This design was run with a modified .lib file in place of the original IHP SG13G2 PDK's. Gate delays, capacitances and power were changed (see the excerpt below), so these are not the results of the original IHP SG13G2. The PDK's .lef, .gds and wire RC files are unchanged.

`config.mk`:
```
export PLATFORM = ihp-sg13g2
export DESIGN_NAME = ddr_req_queue
export DESIGN_NICKNAME = d
export VERILOG_FILES = /design/src/rtl/ddr_req_queue.sv
export SDC_FILE = /design/constraint.sdc
export NUM_CORES = 1
export LEC_CHECK = 0
export BUFFER_PORTS_ARGS = -buffer_cell sg13g2_buf_2
export CORE_UTILIZATION = 60
export DETAILED_ROUTE_END_ITERATION = 8
export LIB_FILES = /design/modified/sg13g2_stdcell_typ_1p20V_25C.lib
export PLACE_DENSITY = 0.83
export SETUP_SLACK_MARGIN = 0.2
export SYNTH_ARGS = -nofsm -noshare
export SYNTH_HDL_FRONTEND = slang
export SYNTH_SLANG_ARGS = --single-unit
```
`constraint.sdc`:
```
create_clock -name clock_n -period 2.1 [get_ports clock_n]
set_input_delay 0.21 -clock clock_n [delete_from_list [all_inputs] [get_ports clock_n]]
set_output_delay 0.21 -clock clock_n [all_outputs]
set_load 0.01 [all_outputs]
```
`src/rtl/ddr_req_queue.sv`:
```
// Request FIFO that paces single-cycle act_cmd strobes into the DDR controller.
// Optional issue/stall counters are enabled with DDR_REQ_STATS_EN.
package ddr_req_pkg;
  typedef enum logic {
    READ  = 1'b0,
    WRITE = 1'b1
  } rw_e;

  typedef struct packed {
    logic [31:0] physical_addr;
    logic [63:0] data_wr;
    rw_e         rw;
  } input_data_type;
endpackage

module ddr_req_queue
  import ddr_req_pkg::*;
#(
  parameter int DEPTH   = 8,
  parameter int MIN_GAP = 8
) (
  input  logic                     clock_n,
  input  logic                     reset_n,
  input  logic                     req_valid,
  input  input_data_type           req_data,
  output logic                     req_ready,
  input  logic                     dev_busy,
  input  logic                     next_cmd,
  output logic                     act_cmd,
  output input_data_type           data_in,
  output logic [$clog2(DEPTH):0]   q_count
`ifdef DDR_REQ_STATS_EN
  ,
  output logic [15:0]              wr_issued,
  output logic [15:0]              rd_issued,
  output logic [15:0]              full_stall
`endif
);

  localparam int AW = $clog2(DEPTH);
  localparam int GW = $clog2(MIN_GAP);
  localparam logic [AW:0]   FULL  = (AW+1)'(DEPTH);
  localparam logic [AW:0]   C_ONE = (AW+1)'(1);
  localparam logic [AW-1:0] P_ONE = AW'(1);
  localparam logic [GW-1:0] G_ONE = GW'(1);
  // ISSUE, WAIT and IDLE each cost one cycle of the loop
  localparam logic [GW-1:0] GAP_LD = GW'(MIN_GAP - 4);

  typedef enum logic [1:0] {
    IDLE,
    ISSUE,
    GAP,
    WAIT
  } state_e;

  state_e         state_q, state_d;
  logic [GW-1:0]  gap_q, gap_d;
  logic [AW-1:0]  wr_ptr_q, rd_ptr_q;
  logic [AW:0]    cnt_q;
  input_data_type data_q;
  input_data_type mem_q [DEPTH];

  logic push, pop, start;

  assign req_ready = (cnt_q != FULL);
  assign push      = req_valid && req_ready;
  assign pop       = (state_q == ISSUE);
  assign start     = (state_q == IDLE) && (state_d == ISSUE);
  assign act_cmd   = pop;
  assign data_in   = data_q;
  assign q_count   = cnt_q;

  always_comb begin
    state_d = state_q;
    gap_d   = gap_q;
    unique case (state_q)
      IDLE: begin
        if (cnt_q != '0 && !dev_busy && next_cmd)
          state_d = ISSUE;
      end
      ISSUE: begin
        state_d = GAP;
        gap_d   = GAP_LD;
      end
      GAP: begin
        if (gap_q == '0) state_d = WAIT;
        else             gap_d   = gap_q - G_ONE;
      end
      WAIT: begin
        if (!dev_busy) state_d = IDLE;
      end
      default: state_d = IDLE;
    endcase
  end

  always_ff @(posedge clock_n) begin
    if (push) mem_q[wr_ptr_q] <= req_data;
  end

  always_ff @(posedge clock_n) begin
    if (!reset_n) begin
      state_q  <= IDLE;
      gap_q    <= '0;
      wr_ptr_q <= '0;
      rd_ptr_q <= '0;
      cnt_q    <= '0;
      data_q   <= '0;
    end else begin
      state_q <= state_d;
      gap_q   <= gap_d;
      if (push) wr_ptr_q <= wr_ptr_q + P_ONE;
      if (pop)  rd_ptr_q <= rd_ptr_q + P_ONE;
      case ({push, pop})
        2'b10:   cnt_q <= cnt_q + C_ONE;
        2'b01:   cnt_q <= cnt_q - C_ONE;
        default: cnt_q <= cnt_q;
      endcase
      if (start) data_q <= mem_q[rd_ptr_q];
    end
  end

`ifdef DDR_REQ_STATS_EN
  logic [15:0] wr_q, rd_q, fs_q;

  always_ff @(posedge clock_n) begin
    if (!reset_n) begin
      wr_q <= '0;
      rd_q <= '0;
      fs_q <= '0;
    end else begin
      if (pop && data_q.rw == WRITE && wr_q != 16'hFFFF)
        wr_q <= wr_q + 16'd1;
      if (pop && data_q.rw == READ && rd_q != 16'hFFFF)
        rd_q <= rd_q + 16'd1;
      if (req_valid && !req_ready && fs_q != 16'hFFFF)
        fs_q <= fs_q + 16'd1;
    end
  end

  assign wr_issued  = wr_q;
  assign rd_issued  = rd_q;
  assign full_stall = fs_q;
`endif

endmodule

```
`ihp-sg13g2_excerpts/config.mk`:
```
# Some lines of ihp-sg13g2/config.mk
# The design's config.mk overrides what is set with ?=.
export DONT_USE_CELLS += \
sg13g2_lgcp_1 \
sg13g2_sighold \
sg13g2_slgcp_1 \
sg13g2_dfrbp_2
export MIN_ROUTING_LAYER    ?= Metal2
export MAX_ROUTING_LAYER    ?= Metal5
```
`ihp-sg13g2_excerpts/tech.lef`:
```
# Some lines of ihp-sg13g2/lef/sg13g2_tech.lef
LAYER Metal2
  TYPE ROUTING ;
  DIRECTION VERTICAL ;
  PITCH 0.48 ;
  WIDTH 0.20 ;
END Metal2
LAYER Metal3
  TYPE ROUTING ;
  DIRECTION HORIZONTAL ;
  PITCH 0.42 ;
  WIDTH 0.20 ;
END Metal3
LAYER Metal4
  TYPE ROUTING ;
  DIRECTION VERTICAL ;
  PITCH 0.48 ;
  WIDTH 0.20 ;
END Metal4
LAYER Metal5
  TYPE ROUTING ;
  DIRECTION HORIZONTAL ;
  PITCH 0.42 ;
  WIDTH 0.20 ;
END Metal5
# Some lines of ihp-sg13g2/lef/sg13g2_stdcell.lef
SITE CoreSite
  CLASS CORE ;
  SIZE 0.48 BY 3.78 ;
END CoreSite
```
`ihp-sg13g2_excerpts/setRC.tcl`:
```
# Some lines of ihp-sg13g2/setRC.tcl
# kohm/um and pF/um, for estimates until the routed wires are extracted.
set_layer_rc -layer Metal2 -resistance 2.53519E-03 -capacitance 1.69121E-04
set_layer_rc -layer Metal3 -resistance 1.54329E-03 -capacitance 1.82832E-04
set_layer_rc -layer Metal4 -resistance 6.31424E-04 -capacitance 1.66454E-04
set_layer_rc -layer Metal5 -resistance 6.84051E-04 -capacitance 8.57431E-05
set_wire_rc -signal -resistance 2.07259E-03 -capacitance 1.73072E-04
set_wire_rc -clock -resistance 2.48603E-03 -capacitance 1.44812E-04
```
`ihp-sg13g2_excerpts/modified/cells.lib`:
```
/* modified .lib (not the original values) */
/* An excerpt, not the whole library; the values are the modified ones that the flow read. It holds,
   for a selection of cell families, the type with the most instances after synthesis of the first
   run. Some cells of the worst setup path after layout of the first run are included. Some of that
   path's arcs have their delay table, with only the index points near the path's slews and loads.
   Where several tables fit an arc's edges, the slowest sets its delay; tables that set no delay on
   this path are left out. Further tables are examples, with their first few index points only.
   Other cells, attributes and tables are omitted. */
/* /design/modified/sg13g2_stdcell_typ_1p20V_25C.lib (modified) */
library (sg13g2_stdcell_typ_1p20V_25C) {
  delay_model : table_lookup;
  capacitive_load_unit (1,pf);
  leakage_power_unit : "1pW";
  time_unit : "1ns";
  voltage_unit : "1V";
  nom_voltage : 1.2;
  power_lut_template (POWER_7x7ds1) {
    variable_1 : input_transition_time;
    variable_2 : total_output_net_capacitance;
  }
  lu_table_template (TIMING_DELAY_7x7ds1) {
    variable_1 : input_net_transition;
    variable_2 : total_output_net_capacitance;
  }
  power_lut_template (passive_POWER_7x1ds1) {
    variable_1 : input_transition_time;
  }
  cell (sg13g2_a21o_2) {
    area : 14.5152;
    pin (X) {
      direction : "output";
      function : "((A1*A2)+B1)";
      max_capacitance : 0.6;
      timing () {
        related_pin : "A2";
        timing_sense : positive_unate;
        timing_type : combinational;
        when : "!B1";
        cell_fall (TIMING_DELAY_7x7ds1) {
          index_1 ("0.0186, 0.0966");
          index_2 ("0.001, 0.0468, 0.078");
          values ( \
            "0.115631, 0.186843, 0.221234", \
            "0.145125, 0.216391, 0.251016" \
          );
        }
      }
    }
    pin (A1) {
      direction : "input";
      capacitance : 0.0025219;
    }
    pin (A2) {
      direction : "input";
      capacitance : 0.00251637;
    }
    pin (B1) {
      direction : "input";
      capacitance : 0.00239122;
    }
  }
  cell (sg13g2_a21oi_1) {
    area : 9.072;
    cell_leakage_power : 163.702;
    pin (Y) {
      direction : "output";
      function : "!((A1*A2)+B1)";
      max_capacitance : 0.3;
      internal_power () {
        related_pin : "B1";
        rise_power (POWER_7x7ds1) {
          index_1 ("0.0186, 0.0966, 0.174");
          index_2 ("0.001, 0.0234");
          values ( \
            "0.00182997, 0.00219508", \
            "0.00178146, 0.00199201", \
            "0.00190712, 0.00192954" \
          );
        }
      }
    }
    pin (A1) {
      direction : "input";
      capacitance : 0.00262211;
    }
    pin (A2) {
      direction : "input";
      capacitance : 0.00265306;
    }
    pin (B1) {
      direction : "input";
      capacitance : 0.00250411;
    }
  }
  cell (sg13g2_and2_1) {
    area : 9.072;
    cell_leakage_power : 180.269;
    pin (X) {
      direction : "output";
      function : "(A*B)";
      max_capacitance : 0.3;
      timing () {
        related_pin : "A";
        timing_sense : positive_unate;
        timing_type : combinational;
        cell_rise (TIMING_DELAY_7x7ds1) {
          index_1 ("0.0186, 0.0966");
          index_2 ("0.001, 0.0234, 0.039");
          values ( \
            "0.0735902, 0.149941, 0.198451", \
            "0.109321, 0.186752, 0.235178" \
          );
        }
      }
    }
    pin (A) {
      direction : "input";
      capacitance : 0.00310192;
    }
    pin (B) {
      direction : "input";
      capacitance : 0.00309407;
    }
  }
  cell (sg13g2_buf_1) {
    area : 7.2576;
    cell_leakage_power : 262.554;
    pin (X) {
      direction : "output";
      function : "A";
      max_capacitance : 0.3;
      timing () {
        related_pin : "A";
        timing_sense : positive_unate;
        timing_type : combinational;
        cell_rise (TIMING_DELAY_7x7ds1) {
          index_1 ("0.0186, 0.0966, 0.174, 0.3294, 0.6408");
          index_2 ("0.001, 0.0234, 0.039, 0.0648, 0.108");
          values ( \
            "0.0705753, 0.163747, 0.225625, 0.327763, 0.498376", \
            "0.117824, 0.211904, 0.273882, 0.37586, 0.546734", \
            "0.147379, 0.242506, 0.304367, 0.406516, 0.577162", \
            "0.188729, 0.28784, 0.349584, 0.451272, 0.621717", \
            "0.24432, 0.353591, 0.414806, 0.516365, 0.686177" \
          );
        }
      }
    }
    pin (A) {
      direction : "input";
      capacitance : 0.00242183;
    }
  }
  cell (sg13g2_dfrbpq_1) {
    area : 48.9888;
    cell_leakage_power : 571.778;
    pin (Q) {
      direction : "output";
      function : "IQ";
      max_capacitance : 0.3;
      timing () {
        related_pin : "CLK";
        timing_sense : non_unate;
        timing_type : rising_edge;
        cell_rise (TIMING_DELAY_7x7ds1) {
          index_1 ("0.0186, 0.0966, 0.174");
          index_2 ("0.001, 0.0234, 0.039");
          values ( \
            "0.206332, 0.292454, 0.349631", \
            "0.255926, 0.342807, 0.400137", \
            "0.289809, 0.37653, 0.433846" \
          );
        }
      }
    }
    pin (CLK) {
      direction : "input";
      capacitance : 0.00279738;
      internal_power () {
        rise_power (passive_POWER_7x1ds1) {
          index_1 ("0.0186, 0.0966, 0.174");
          values ( \
            "0.00961072, 0.00927463, 0.0092976" \
          );
        }
      }
    }
    pin (D) {
      direction : "input";
      capacitance : 0.00143382;
    }
    pin (RESET_B) {
      direction : "input";
      capacitance : 0.00513753;
    }
    ff (IQ,IQN) {
      clear : "RESET_B'";
      clocked_on : "CLK";
      next_state : "D";
    }
  }
  cell (sg13g2_inv_1) {
    area : 5.4432;
    cell_leakage_power : 136.717;
    pin (Y) {
      direction : "output";
      function : "!(A)";
      max_capacitance : 0.3;
      timing () {
        related_pin : "A";
        timing_sense : negative_unate;
        timing_type : combinational;
        cell_rise (TIMING_DELAY_7x7ds1) {
          index_1 ("0.0186, 0.0966");
          index_2 ("0.001, 0.0234");
          values ( \
            "0.0271454, 0.112064", \
            "0.0525801, 0.16814" \
          );
        }
      }
    }
    pin (A) {
      direction : "input";
      capacitance : 0.00286745;
    }
  }
  cell (sg13g2_mux2_1) {
    area : 18.144;
    cell_leakage_power : 455.727;
    pin (X) {
      direction : "output";
      function : "(!S*A0)+(S*A1)";
      max_capacitance : 0.3;
      timing () {
        related_pin : "S";
        timing_sense : negative_unate;
        timing_type : combinational;
        when : "(A0 * !A1)";
        cell_fall (TIMING_DELAY_7x7ds1) {
          index_1 ("0.3294, 0.6408, 1.263");
          index_2 ("0.001, 0.0234");
          values ( \
            "0.219306, 0.283968", \
            "0.263049, 0.327734", \
            "0.323633, 0.389022" \
          );
        }
      }
      internal_power () {
        related_pin : "S";
        rise_power (POWER_7x7ds1) {
          index_1 ("0.0186, 0.0966, 0.174");
          index_2 ("0.001, 0.0234");
          values ( \
            "0.00698911, 0.00728217", \
            "0.00691878, 0.00719698", \
            "0.00689476, 0.00711844" \
          );
        }
      }
    }
    pin (A0) {
      direction : "input";
      capacitance : 0.00333666;
    }
    pin (A1) {
      direction : "input";
      capacitance : 0.00346153;
    }
    pin (S) {
      direction : "input";
      capacitance : 0.00606037;
    }
  }
  cell (sg13g2_nand2b_1) {
    area : 9.072;
    cell_leakage_power : 201.93;
    pin (Y) {
      direction : "output";
      function : "!(!A_N*B)";
      max_capacitance : 0.3;
      timing () {
        related_pin : "A_N";
        timing_sense : positive_unate;
        timing_type : combinational;
        cell_rise (TIMING_DELAY_7x7ds1) {
          index_1 ("0.0186, 0.0966");
          index_2 ("0.001, 0.0234");
          values ( \
            "0.0552153, 0.124617", \
            "0.0905676, 0.160574" \
          );
        }
      }
    }
    pin (A_N) {
      direction : "input";
      capacitance : 0.00260093;
    }
    pin (B) {
      direction : "input";
      capacitance : 0.00350943;
    }
  }
  cell (sg13g2_nor2b_1) {
    area : 9.072;
    cell_leakage_power : 310.014;
    pin (Y) {
      direction : "output";
      function : "!(A+!B_N)";
      max_capacitance : 0.3;
    }
    pin (A) {
      direction : "input";
      capacitance : 0.00242649;
    }
    pin (B_N) {
      direction : "input";
      capacitance : 0.00188072;
    }
  }
  cell (sg13g2_nor3_2) {
    area : 16.3296;
    pin (Y) {
      direction : "output";
      function : "!(A+B+C)";
      max_capacitance : 0.6;
      timing () {
        related_pin : "A";
        timing_sense : negative_unate;
        timing_type : combinational;
        cell_fall (TIMING_DELAY_7x7ds1) {
          index_1 ("0.0966, 0.174");
          index_2 ("0.001, 0.0468");
          values ( \
            "0.0679362, 0.153926", \
            "0.0892266, 0.197903" \
          );
        }
      }
    }
    pin (A) {
      direction : "input";
      capacitance : 0.00478054;
    }
    pin (B) {
      direction : "input";
      capacitance : 0.00477399;
    }
    pin (C) {
      direction : "input";
      capacitance : 0.00462464;
    }
  }
  cell (sg13g2_nor4_2) {
    area : 21.7728;
    pin (Y) {
      direction : "output";
      function : "!(A+B+C+D)";
      max_capacitance : 0.6;
      timing () {
        related_pin : "A";
        timing_sense : negative_unate;
        timing_type : combinational;
        cell_rise (TIMING_DELAY_7x7ds1) {
          index_1 ("0.0186, 0.0966, 0.174");
          index_2 ("0.001, 0.0468");
          values ( \
            "0.133445, 0.463337", \
            "0.163992, 0.494544", \
            "0.183977, 0.517985" \
          );
        }
      }
    }
    pin (A) {
      direction : "input";
      capacitance : 0.00477987;
    }
    pin (B) {
      direction : "input";
      capacitance : 0.00474524;
    }
    pin (C) {
      direction : "input";
      capacitance : 0.00470781;
    }
    pin (D) {
      direction : "input";
      capacitance : 0.0045932;
    }
  }
  cell (sg13g2_o21ai_1) {
    area : 9.072;
    cell_leakage_power : 146.902;
    pin (Y) {
      direction : "output";
      function : "!((A1+A2)*B1)";
      max_capacitance : 0.3;
      timing () {
        related_pin : "A1";
        timing_sense : negative_unate;
        timing_type : combinational;
        cell_rise (TIMING_DELAY_7x7ds1) {
          index_1 ("0.0186, 0.0966, 0.174");
          index_2 ("0.001, 0.0234, 0.039");
          values ( \
            "0.078873, 0.26388, 0.390561", \
            "0.112511, 0.302118, 0.429133", \
            "0.134383, 0.334843, 0.462323" \
          );
        }
      }
    }
    pin (A1) {
      direction : "input";
      capacitance : 0.00306811;
    }
    pin (A2) {
      direction : "input";
      capacitance : 0.00303995;
    }
    pin (B1) {
      direction : "input";
      capacitance : 0.00292076;
    }
  }
  cell (sg13g2_or2_1) {
    area : 9.072;
    cell_leakage_power : 178.087;
    pin (X) {
      direction : "output";
      function : "(A+B)";
      max_capacitance : 0.3;
      timing () {
        related_pin : "A";
        timing_sense : positive_unate;
        timing_type : combinational;
        cell_rise (TIMING_DELAY_7x7ds1) {
          index_1 ("0.0186, 0.0966, 0.174");
          index_2 ("0.001, 0.0234, 0.039");
          values ( \
            "0.0851137, 0.184735, 0.250319", \
            "0.141231, 0.241642, 0.307306", \
            "0.17742, 0.279145, 0.344747" \
          );
        }
      }
    }
    pin (A) {
      direction : "input";
      capacitance : 0.00259219;
    }
    pin (B) {
      direction : "input";
      capacitance : 0.00241198;
    }
  }
  cell (sg13g2_tiehi) {
    area : 7.2576;
    cell_leakage_power : 65.034;
    pin (L_HI) {
      direction : "output";
      function : "1";
    }
  }
  cell (sg13g2_xnor2_1) {
    area : 14.5152;
    cell_leakage_power : 229.825;
    pin (Y) {
      direction : "output";
      function : "!(A^B)";
      max_capacitance : 0.3;
      timing () {
        related_pin : "A";
        timing_sense : non_unate;
        timing_type : combinational;
        cell_rise (TIMING_DELAY_7x7ds1) {
          index_1 ("0.0186, 0.0966, 0.174");
          index_2 ("0.001, 0.0234");
          values ( \
            "0.0440608, 0.150996", \
            "0.0663696, 0.177052", \
            "0.0802282, 0.199557" \
          );
        }
      }
    }
    pin (A) {
      direction : "input";
      capacitance : 0.00539692;
    }
    pin (B) {
      direction : "input";
      capacitance : 0.00488478;
    }
  }
}
```
Results with the modified .lib:
* Word level (Yosys, flattened, before mapping)
Memories as Yosys holds them, arrays and structs flattened. A register that Yosys moved wholly into a read port is not among the register bits.
Index checks and enable logic that the tools add are counted.
** Storage, ports and cells
- Logic and storage cells :: 40
- Memory bits (writable) :: 776
- Input bits :: 102
- Memories kept :: 1
- Output and inout port bits :: 103
- Register bits after elaboration :: 15
** Operators by class
- Add/subtract/negate cells :: 5
- Equal/unequal tests :: 8
- Mux-type cells :: 9
- Reductions and logical operators :: 12
** Memories
- mem_q :: words 8, width 97, rd ports 1, clocked after Yosys merged registers in 1, wr ports 1, RTL line 61 : input_data_type mem_q [DEPTH];
** Operators by type and width (count)
- $pmux W2 S4 :: 1
- $pmux W4 S2 :: 1
- $add A3 B1 Y3 const B :: 2
- $eq A2 B1 Y1 const B :: 3
- $eq A2 B2 Y1 const B :: 3
- $mux W2 :: 3
- $pmux W3 S2 :: 1
- $add A4 B1 Y4 const B :: 1
- $logic_and A1 B1 Y1 :: 4
- $ne A4 B4 Y1 const B :: 1
- $reduce_bool A2 Y1 :: 2
- $reduce_bool A4 Y1 :: 1
- $sub A4 B1 Y4 const B :: 1
- $logic_not A3 Y1 :: 1
- $mux W3 :: 1
- $sub A3 B1 Y3 const B :: 1
- $logic_not A1 Y1 :: 2
- $logic_not A2 Y1 :: 1
- $mux W1 :: 2
- $ne A2 B2 Y1 const B :: 1
- $reduce_and A2 Y1 :: 1

* Depth between registers and ports, before layout
Gate-level depths: netlist of the first run.
- Depth in word-level cells :: 7
- Mapped depth :: 9

* Least setup slack after synthesis of the first run
Ideal clock, no wire load.
- Path kind :: flip-flop to flip-flop
- From :: register cnt_q[0] (netlist: q_count[0])
- To :: memory mem_q[1][66] in the netlist's numbering
- Arrival :: 1.500 ns
- Cell stages (with the launch flop) :: 10
- Clock period less this slack :: 1.661 ns
- Path buffers :: 5
- Setup slack :: 0.439 ns
- Path through :: dfrbpq_1 -> buf_8 -> nor3_2 -> a21o_1 -> buf_8 -> nor4_2 -> buf_8 -> buf_16 -> buf_16 -> mux2_1
** On the way
- Longest elaborated chain between the ends :: 4
** Ends and longest elaborated chain
- start: declaration :: RTL line 59 : logic [AW:0] cnt_q;
- start signal: assignment :: RTL line 114 : 2'b10: cnt_q <= cnt_q + C_ONE;
- start signal: assignment :: RTL line 115 : 2'b01: cnt_q <= cnt_q - C_ONE;
- start signal: assignment :: RTL line 116 : default: cnt_q <= cnt_q;
- $ne A4 B4 Y1 :: RTL line 65 : assign req_ready = (cnt_q != FULL);
- $logic_and A1 B1 Y1 :: RTL line 66 : assign push = req_valid && req_ready;
- $mux W1 :: RTL line 97 : if (push) mem_q[wr_ptr_q] <= req_data;
- $mux W1 (not written as such) :: RTL line 97
- end: declaration :: RTL line 61
Every way passes these cells.

* Worst setup path after layout of the first run
- From :: register cnt_q[0] (netlist: q_count[0])
- To :: memory mem_q[5][8] in the netlist's numbering
The elaborated chain is that of the path after synthesis.

* The excerpt's cells in the synthesized netlist of the first run
** Instances and area
- dfrbpq_1 :: count 888, total area 43502.1 µm²
- mux2_1 :: count 777, total area 14097.9 µm²
- a21oi_1 :: count 202, total area 1832.5 µm²
- buf_1 :: count 141, total area 1023.3 µm²
- o21ai_1 :: count 104, total area 943.5 µm²
- nor2b_1 :: count 98, total area 889.1 µm²
- nand2b_1 :: count 6, total area 54.4 µm²
- inv_1 :: count 5, total area 27.2 µm²
- xnor2_1 :: count 4, total area 58.1 µm²
- nor4_2 :: count 3, total area 65.3 µm²
- nor3_2 :: count 3, total area 49.0 µm²
- and2_1 :: count 3, total area 27.2 µm²
- or2_1 :: count 1, total area 9.1 µm²
- tiehi :: count 1, total area 7.3 µm²
- types not in the excerpt (18) :: count 398, total area 10779.4 µm²
- all cells :: count 2634, total area 73365.3 µm²

* Slew, load and delay along the final worst setup path of the first run
Loads are pin plus wire capacitance. Wire resistance can move a delay away from a plain table lookup.
** Start of the path
- Path kind :: flip-flop to flip-flop
- Launch clock arrival :: 0.5425 ns
** Arc by arc
- dfrbpq_1 :: arc CLK->Q, edge in and out rise->rise, input wire delay 0.0000 ns, input transition 0.0371 ns, fanout 4, output load 0.0226 pF, arc delay 0.3013 ns
- nor3_2 :: arc A->Y, edge in and out rise->fall, input wire delay 0.0003 ns, input transition 0.1302 ns, fanout 3, output load 0.0139 pF, arc delay 0.1041 ns
- a21o_2 :: arc A2->X, edge in and out fall->fall, input wire delay 0.0001 ns, input transition 0.0670 ns, fanout 6, output load 0.0396 pF, arc delay 0.1930 ns
- nor4_2 :: arc A->Y, edge in and out fall->rise, input wire delay 0.0011 ns, input transition 0.0809 ns, fanout 2, output load 0.0134 pF, arc delay 0.2471 ns
- buf_1 :: arc A->X, edge in and out rise->rise, input wire delay 0.0000 ns, input transition 0.2187 ns, fanout 1, output load 0.0103 pF, arc delay 0.1993 ns
- buf_1 :: arc A->X, edge in and out rise->rise, input wire delay 0.0002 ns, input transition 0.0788 ns, fanout 8, output load 0.0799 pF, arc delay 0.4234 ns
- mux2_1 :: arc S->X, edge in and out rise->fall, input wire delay 0.0025 ns, input transition 0.4664 ns, fanout 1, output load 0.0046 pF, arc delay 0.2490 ns
** End of the path
- Arrival :: 2.2639 ns
- Required time :: 2.4874 ns
- Setup slack :: 0.2235 ns

Results with the modified .lib:
==> out/metrics.cfg, run 1 <==
[sta]
setup_tns_ps = 0
worstMarginPinSlew_ps = 466
timing.final.crit_share = 0.894
rsz0062_at_grt = yes
finClkSkew_ps = 14.8
drv_fanout = 1
maxSlewViolCount = 0
hold_viol_final = 0
setup_viol = 0
slew_headroom = 0.814
max_clock_freq_mhz = 533
fin_crit_ps = 1880

[finish]
final_net_count = 4115
stdcell_count = 4012
syn_to_final_growth_pct = 22.0
diodes = 0
drive_gt1_frac = 0.139

[synth]
synth_area_um2 = 73400
yosysTopAreaCell = dfrbpq_1
synth-xor-area-share = 0.00119
synthTopCellsByArea = dfrbpq_1 (59%), mux2_1 (19%), mux4_1 (10%)
netlist.area_leader.share = 0.593
yosysWarnings = 1
synth_compound_area_frac = 0.0388
synthMuxAreaShare = 0.293
synth_comb_area_leader = multiplexers
avgSynthCellArea_um2 = 27.9
yosysUniqueCellTypes = 32
ys_seq_area_frac = 0.593
synth-simple-area-share = 0.0193
syn_inst = 2634
ys_ff_latch = 888

[clock_tree]
cts_buffers = 128
cts_root_buf = buf_16
cts.clk_slew.worst_paths_ps = 40
clk_latency_ps = 550
cts.path.max_buffers = 3
clkSinkCount = 888
cts_tree = done
htreeDepth = 4

[worst_setup_path]
worstPathArrival_ps = 2260
reg2reg_slack_ps = 220
path_delay_family = buffers and inverters
cpMostUsedCell = buf_1
path_max_fanout = 8
worstPathCellList = nor3_2, a21o_2, nor4_2, buf_1, buf_1, mux2_1
crit_path_end_kind = flip-flop
worst-path-buf-inv = 2
crit_type = flip-flop to flip-flop
cp_slowest_stage_delay_ps = 420
startpoint_type = flip-flop
cp.required_ps = 2490
slowest_stage = buf_1

[power]
power_uw = 42300
power_density_nw_per_um2 = 472
cellLeakagePower_uw = 3.78
vdd_drop_max_mv = 10.8

[placement]
io_buffers = 204
gp_congestion = 0.493
dp.cells = 3774
dp_hpwl_um = 91800

[detailed_routing]
firstDrtPassIters = 5
drc = 0
drt.antenna.violating_nets = 0
via_count = 23400
wl_per_cell_um = 31.6
wl_metal4_um = 1770
wl_metal3_um = 55000
drtIter0Drc = 1039
wl_metal2_um = 69900
routed_via_density = 5.84
routed_wl_um = 127000

[floorplan]
die_area_um2 = 148000
die_w_um = 385
io_pins = 205
core_area_um2 = 121000
placementRows = 92
start_util = 0.605
die_h_um = 385
tapCellCount = 0

[worst_hold_path]
hp-class = primary input to flip-flop

[flow_run]
cap_violations = 0

[grt]
grt_max_degree = 17
overflow = 0
grtUsageTotal = 0.110
grt_pass1_wl_um = 193000
grt_pass1_vias = 26000
grt_antenna_before_repair = 0

[status]
status = complete, but fails checks
violations = fanout limit

[routing by layer]
metal,GRT usage,vias up,share of wire
Metal5,0,-,0.00023
Metal4,0.00243,5,0.014
Metal3,0.175,226,0.43
Metal2,0.270,10800,0.55
Metal1,-,12400,-
[where the power goes]
part,internal (uW),switching (uW)
logic,2980,2270
clock network,6920,4900
registers,23800,1380
[Yosys cell counts]
cell,number
buf_8,51
or2_1,1
and2_1,3
buf_1,141
nor2b_1,98
buf_4,48
a221oi_1,2
buf_2,46
nor2_1,12
nor3_2,3
a21oi_1,202
nand2b_1,6
nor4_1,3
nand2_1,4
tiehi,1
nand3b_1,2
and3_1,1
xor2_1,2
nor4_2,3
nand3_1,6
mux2_1,777
inv_2,2
buf_16,14
xnor2_1,4
nor3_1,3
nand4_1,5
inv_1,5
mux4_1,194
a21oi_2,1
a21o_1,2
dfrbpq_1,888
o21ai_1,104
[flip-flops by register name, indices dropped and copies added (netlist names)]
name and flops:
mem_q 776, data_in 97, q_count 4, gap_q 3, rd_ptr_q 3, wr_ptr_q 3
state_q 2
[cell type report]
type / instances / area (um2)
Clock buffer: 129 / 5850
Multi-Input combinational cell: 1438 / 25900
Sequential cell: 888 / 43500
Inverter: 7 / 43.5
Fill cell: 4459 / 31800
Timing Repair Buffer: 662 / 7840
Tie cell: 888 / 6440
[worst reg2reg max path: cells and delay by family, from the launching register on]
kind / cells / stage delay, ps
buf+inv: 2 / 620
flops: 1 / 300
compound gates: 1 / 190
mux: 1 / 250
simple gates: 2 / 350
[placed cells by master, fill, tap and decap left out, drive strengths merged]
cell         netlist  layout
mux2             777     777
and2               3       3
nand3              6       6
nand4              5       5
nand2              4       4
xor2               2       2
nor2              12      12
o21ai            104     104
dfrbpq           888     888
nor3               6       6
nand3b             2       2
xnor2              4       4
dlygate4sd3        0      99
a21oi            203     203
inv                7       7
or2                1       1
nand2b             6       6
nor4               6       6
nor2b             98      98
a221oi             2       2
tiehi              1     888
and3               1       1
mux4             194     194
buf              300     692
a21o               2       2
[stage by stage]
stage	worst slack, ps	area [um2]	util	hold WS [ps]
finish	223	89500	0.738	332
floorplan	439	79800	-	359
global route	120	89500	0.738	302
detailed placement	110	81700	0.673	381
global placement	215	81700	0.673	379
CTS	159	89200	0.735	201
[what timing repair did]
action / in CTS / in global routing
resized for setup: 4 / 51
setup buffers: 2 / 8
hold buffers: 99 / 0
endpoints found under the hold margin: 780 / 0
endpoints found under the setup margin: 7 / 335
pin swaps: 1 / 7
[final timing paths]
check                                   to  cells after the start                    start
setup reg to reg     mem_q[5][8]$_DFFE_PP_                      6  q_count[0]$_SDFFE_PN0P_
hold / removal    data_in[76]$_SDFFE_PN0P_                      6                 next_cmd
hold reg to reg     mem_q[3][21]$_DFFE_PP_                      1   mem_q[3][21]$_DFFE_PP_
setup / recovery     mem_q[5][8]$_DFFE_PP_                      6  q_count[0]$_SDFFE_PN0P_
[logic make-up after synthesis]
group,count (synthesis)
buffers and inverters,307
and+or+nand+nor,150
DFF,888
other,1
xor gates and xnor gates,6
AOI/OAI and AO/OA,311
muxes,971
No activity file was read; power rests on OpenSTA's default activity.
==> run 2: changes to the inputs <==
--- a/config.mk
+++ b/config.mk
@@ -6,6 +6,7 @@
 export NUM_CORES = 1
 export LEC_CHECK = 0
 export BUFFER_PORTS_ARGS = -buffer_cell sg13g2_buf_2
+export CORE_MARGIN = 20
 export CORE_UTILIZATION = 60
 export DETAILED_ROUTE_END_ITERATION = 8
 export LIB_FILES = /design/modified/sg13g2_stdcell_typ_1p20V_25C.lib
==> constraint.sdc (replaced) <==
create_clock -name clock_n -period 2.05 [get_ports clock_n]
set_input_delay 0.205 -clock clock_n [delete_from_list [all_inputs] [get_ports clock_n]]
set_output_delay 0.205 -clock clock_n [all_outputs]
set_load 0.01 [all_outputs]
Results with the modified .lib:
==> out/metrics.cfg, run 2 (synthesis results as in run 1) <==
[floorplan]
io_pins = 205
core_area_um2 = 120000
die_area_um2 = 152000
tapCellCount = 0
start_util = 0.610
die_h_um = 390
placementRows = 91
die_w_um = 390

[placement]
dp_hpwl_um = 97100
io_buffers = 204
gp_congestion = 0.528
place_area_um2 = 81600
dp.cells = 3766

[worst_setup_path]
crit_type = primary input to flip-flop
startpoint_type = primary input
cp.depth = 9
worstPathCellList = dlygate4sd3_1, buf_2, inv_2, a21o_2, nor4_2, buf_2, buf_8, buf_4, mux2_1
crit_path_end_kind = flip-flop
cp_slowest_stage_delay_ps = 490
reg2reg_slack_ps = 210
cp.required_ps = 2450
r2r_end = mem_q[0][44]$_DFFE_PP_
worst-path-buf-inv = 6
path_delay_family = buffers and inverters
r2r_start = wr_ptr_q[1]$_SDFFE_PN0P_
path_max_fanout = 8
cpMostUsedCell = buf_2
worstPathArrival_ps = 2250
slowest_stage = dlygate4sd3_1
worst-r2r-cell-count = 6

[clock_tree]
cts_buffers = 128
cts_root_buf = buf_16
htreeDepth = 4
clkSinkCount = 888
clk_latency_ps = 560
cts.clk_slew.worst_paths_ps = 40
cts.path.max_buffers = 3
cts_tree = done

[detailed_routing]
drtIter0Drc = 1077
drc = 0
wl_metal2_um = 75000
wl_metal4_um = 2660
drt.antenna.violating_nets = 0
firstDrtPassIters = 5
routed_wl_um = 132000
wl_per_cell_um = 33.0
routed_via_density = 6.00
wl_metal3_um = 54700
via_count = 24100

[sta]
drv_fanout = 1
timing.final.crit_share = 0.902
rsz0062_at_grt = yes
maxSlewViolCount = 0
worstMarginPinSlew_ps = 489
slew_headroom = 0.805
finClkSkew_ps = 22.0
fin_crit_ps = 1850
hold_viol_final = 0
timing.hold.ws_ps = 216
max_clock_freq_mhz = 541
setup_viol = 0

[finish]
largest-register = mem_q
diodes = 0
fillers = 4265
final_net_count = 4116
stdcell_count = 4013
largest_reg_flops = 776
syn_to_final_growth_pct = 22.5
fin_area_um2 = 89900
drive_gt1_frac = 0.141
mostFrequentLayoutCell = tiehi
mostFrequentLayoutCells = tiehi (888), dfrbpq_1 (882), mux2_1 (777)

[grt]
grt_antenna_before_repair = 1
overflow = 0
grt_pass1_vias = 26400
grtUsageTotal = 0.110
grt_max_degree = 17
grt_pass1_wl_um = 200000

[worst_hold_path]
min_path_cells = 3
hold_start = reset_n
min_to = q_count[1]$_SDFFE_PN0P_
hp-class = primary input to flip-flop

[status]
status = complete, but fails checks
violations = fanout limit

[power]
power_density_nw_per_um2 = 484
vdd_drop_max_mv = 8.94
cellLeakagePower_uw = 3.72

[flow_run]
cap_violations = 0

## run 2: worst reg2reg max path: stages, from the launching register on
cell and delay (ps):
dfrbpq_1 390, inv_1 200, nand4_1 110, buf_4 170, buf_2 270, buf_4 330, mux2_1 200
## run 2: worst max path at each step
stage | startpoint | to | slack [ps]
2_1_floorplan | q_count[0]$_SDFFE_PN0P_ | mem_q[1][66]$_DFFE_PP_ | 390
3_3_place_gp | req_valid | mem_q[5][38]$_DFFE_PP_ | 150
3_5_place_dp | rd_ptr_q[2]$_SDFFE_PN0P_ | data_in[37]$_SDFFE_PN0P_ | -40
4_1_cts | q_count[1]$_SDFFE_PN0P_ | mem_q[2][72]$_DFFE_PP_ | 200
5_1_grt | q_count[1]$_SDFFE_PN0P_ | mem_q[0][44]$_DFFE_PP_ | 80
6_report | req_valid | mem_q[5][64]$_DFFE_PP_ | 200
## run 2: metal layers
metal   global-route usage  part of all wire  vias up
Metal4             0.00203             0.020        4
Metal2               0.283              0.57    11300
Metal5                   0           0.00030        -
Metal1                   -                 -    12400
Metal3               0.166              0.41      379
## run 2: area by class of cell
class                   instances  area [um2]  share of cell area
inverters                       7        47.2            0.000525
tie cells                     888        6440              0.0717
flip-flops and latches        888       43500               0.484
multi-input cells            1438       25800               0.287
clock buffers                 129        5850              0.0651
repair buffers                663        8200              0.0912
## run 2: repair_timing
| action | in CTS | in global routing |
|---|---|---|
| setup buffers | 2 | 17 |
| hold endpoints to repair | 780 | 0 |
| setup endpoints to repair | 68 | 655 |
| hold buffers | 99 | 0 |
| pin swaps | 1 | 8 |
| gates resized for setup | 12 | 98 |
## run 2: report_power, final
part           internal [uW]  total [uW]  switching [uW]
clock network           7090       12100            5040
logic                   3090        5540            2450
registers              24400       25900            1460
total                  34600       43500            8940
## run 2: stage by stage
| step | total power [uW] | TNS (ps) | utilization | worst slack [ps] |
|---|---|---|---|---|
| 2_1_floorplan | 29600 | 0 | - | 389 |
| 3_3_place_gp | 30900 | 0 | 0.679 | 152 |
| 3_5_place_dp | 31300 | -40.5 | 0.679 | -40.5 |
| 4_1_cts | 43500 | 0 | 0.742 | 201 |
| 5_1_grt | 44900 | 0 | 0.748 | 76.7 |
| 6_report | 43500 | 0 | 0.748 | 200 |
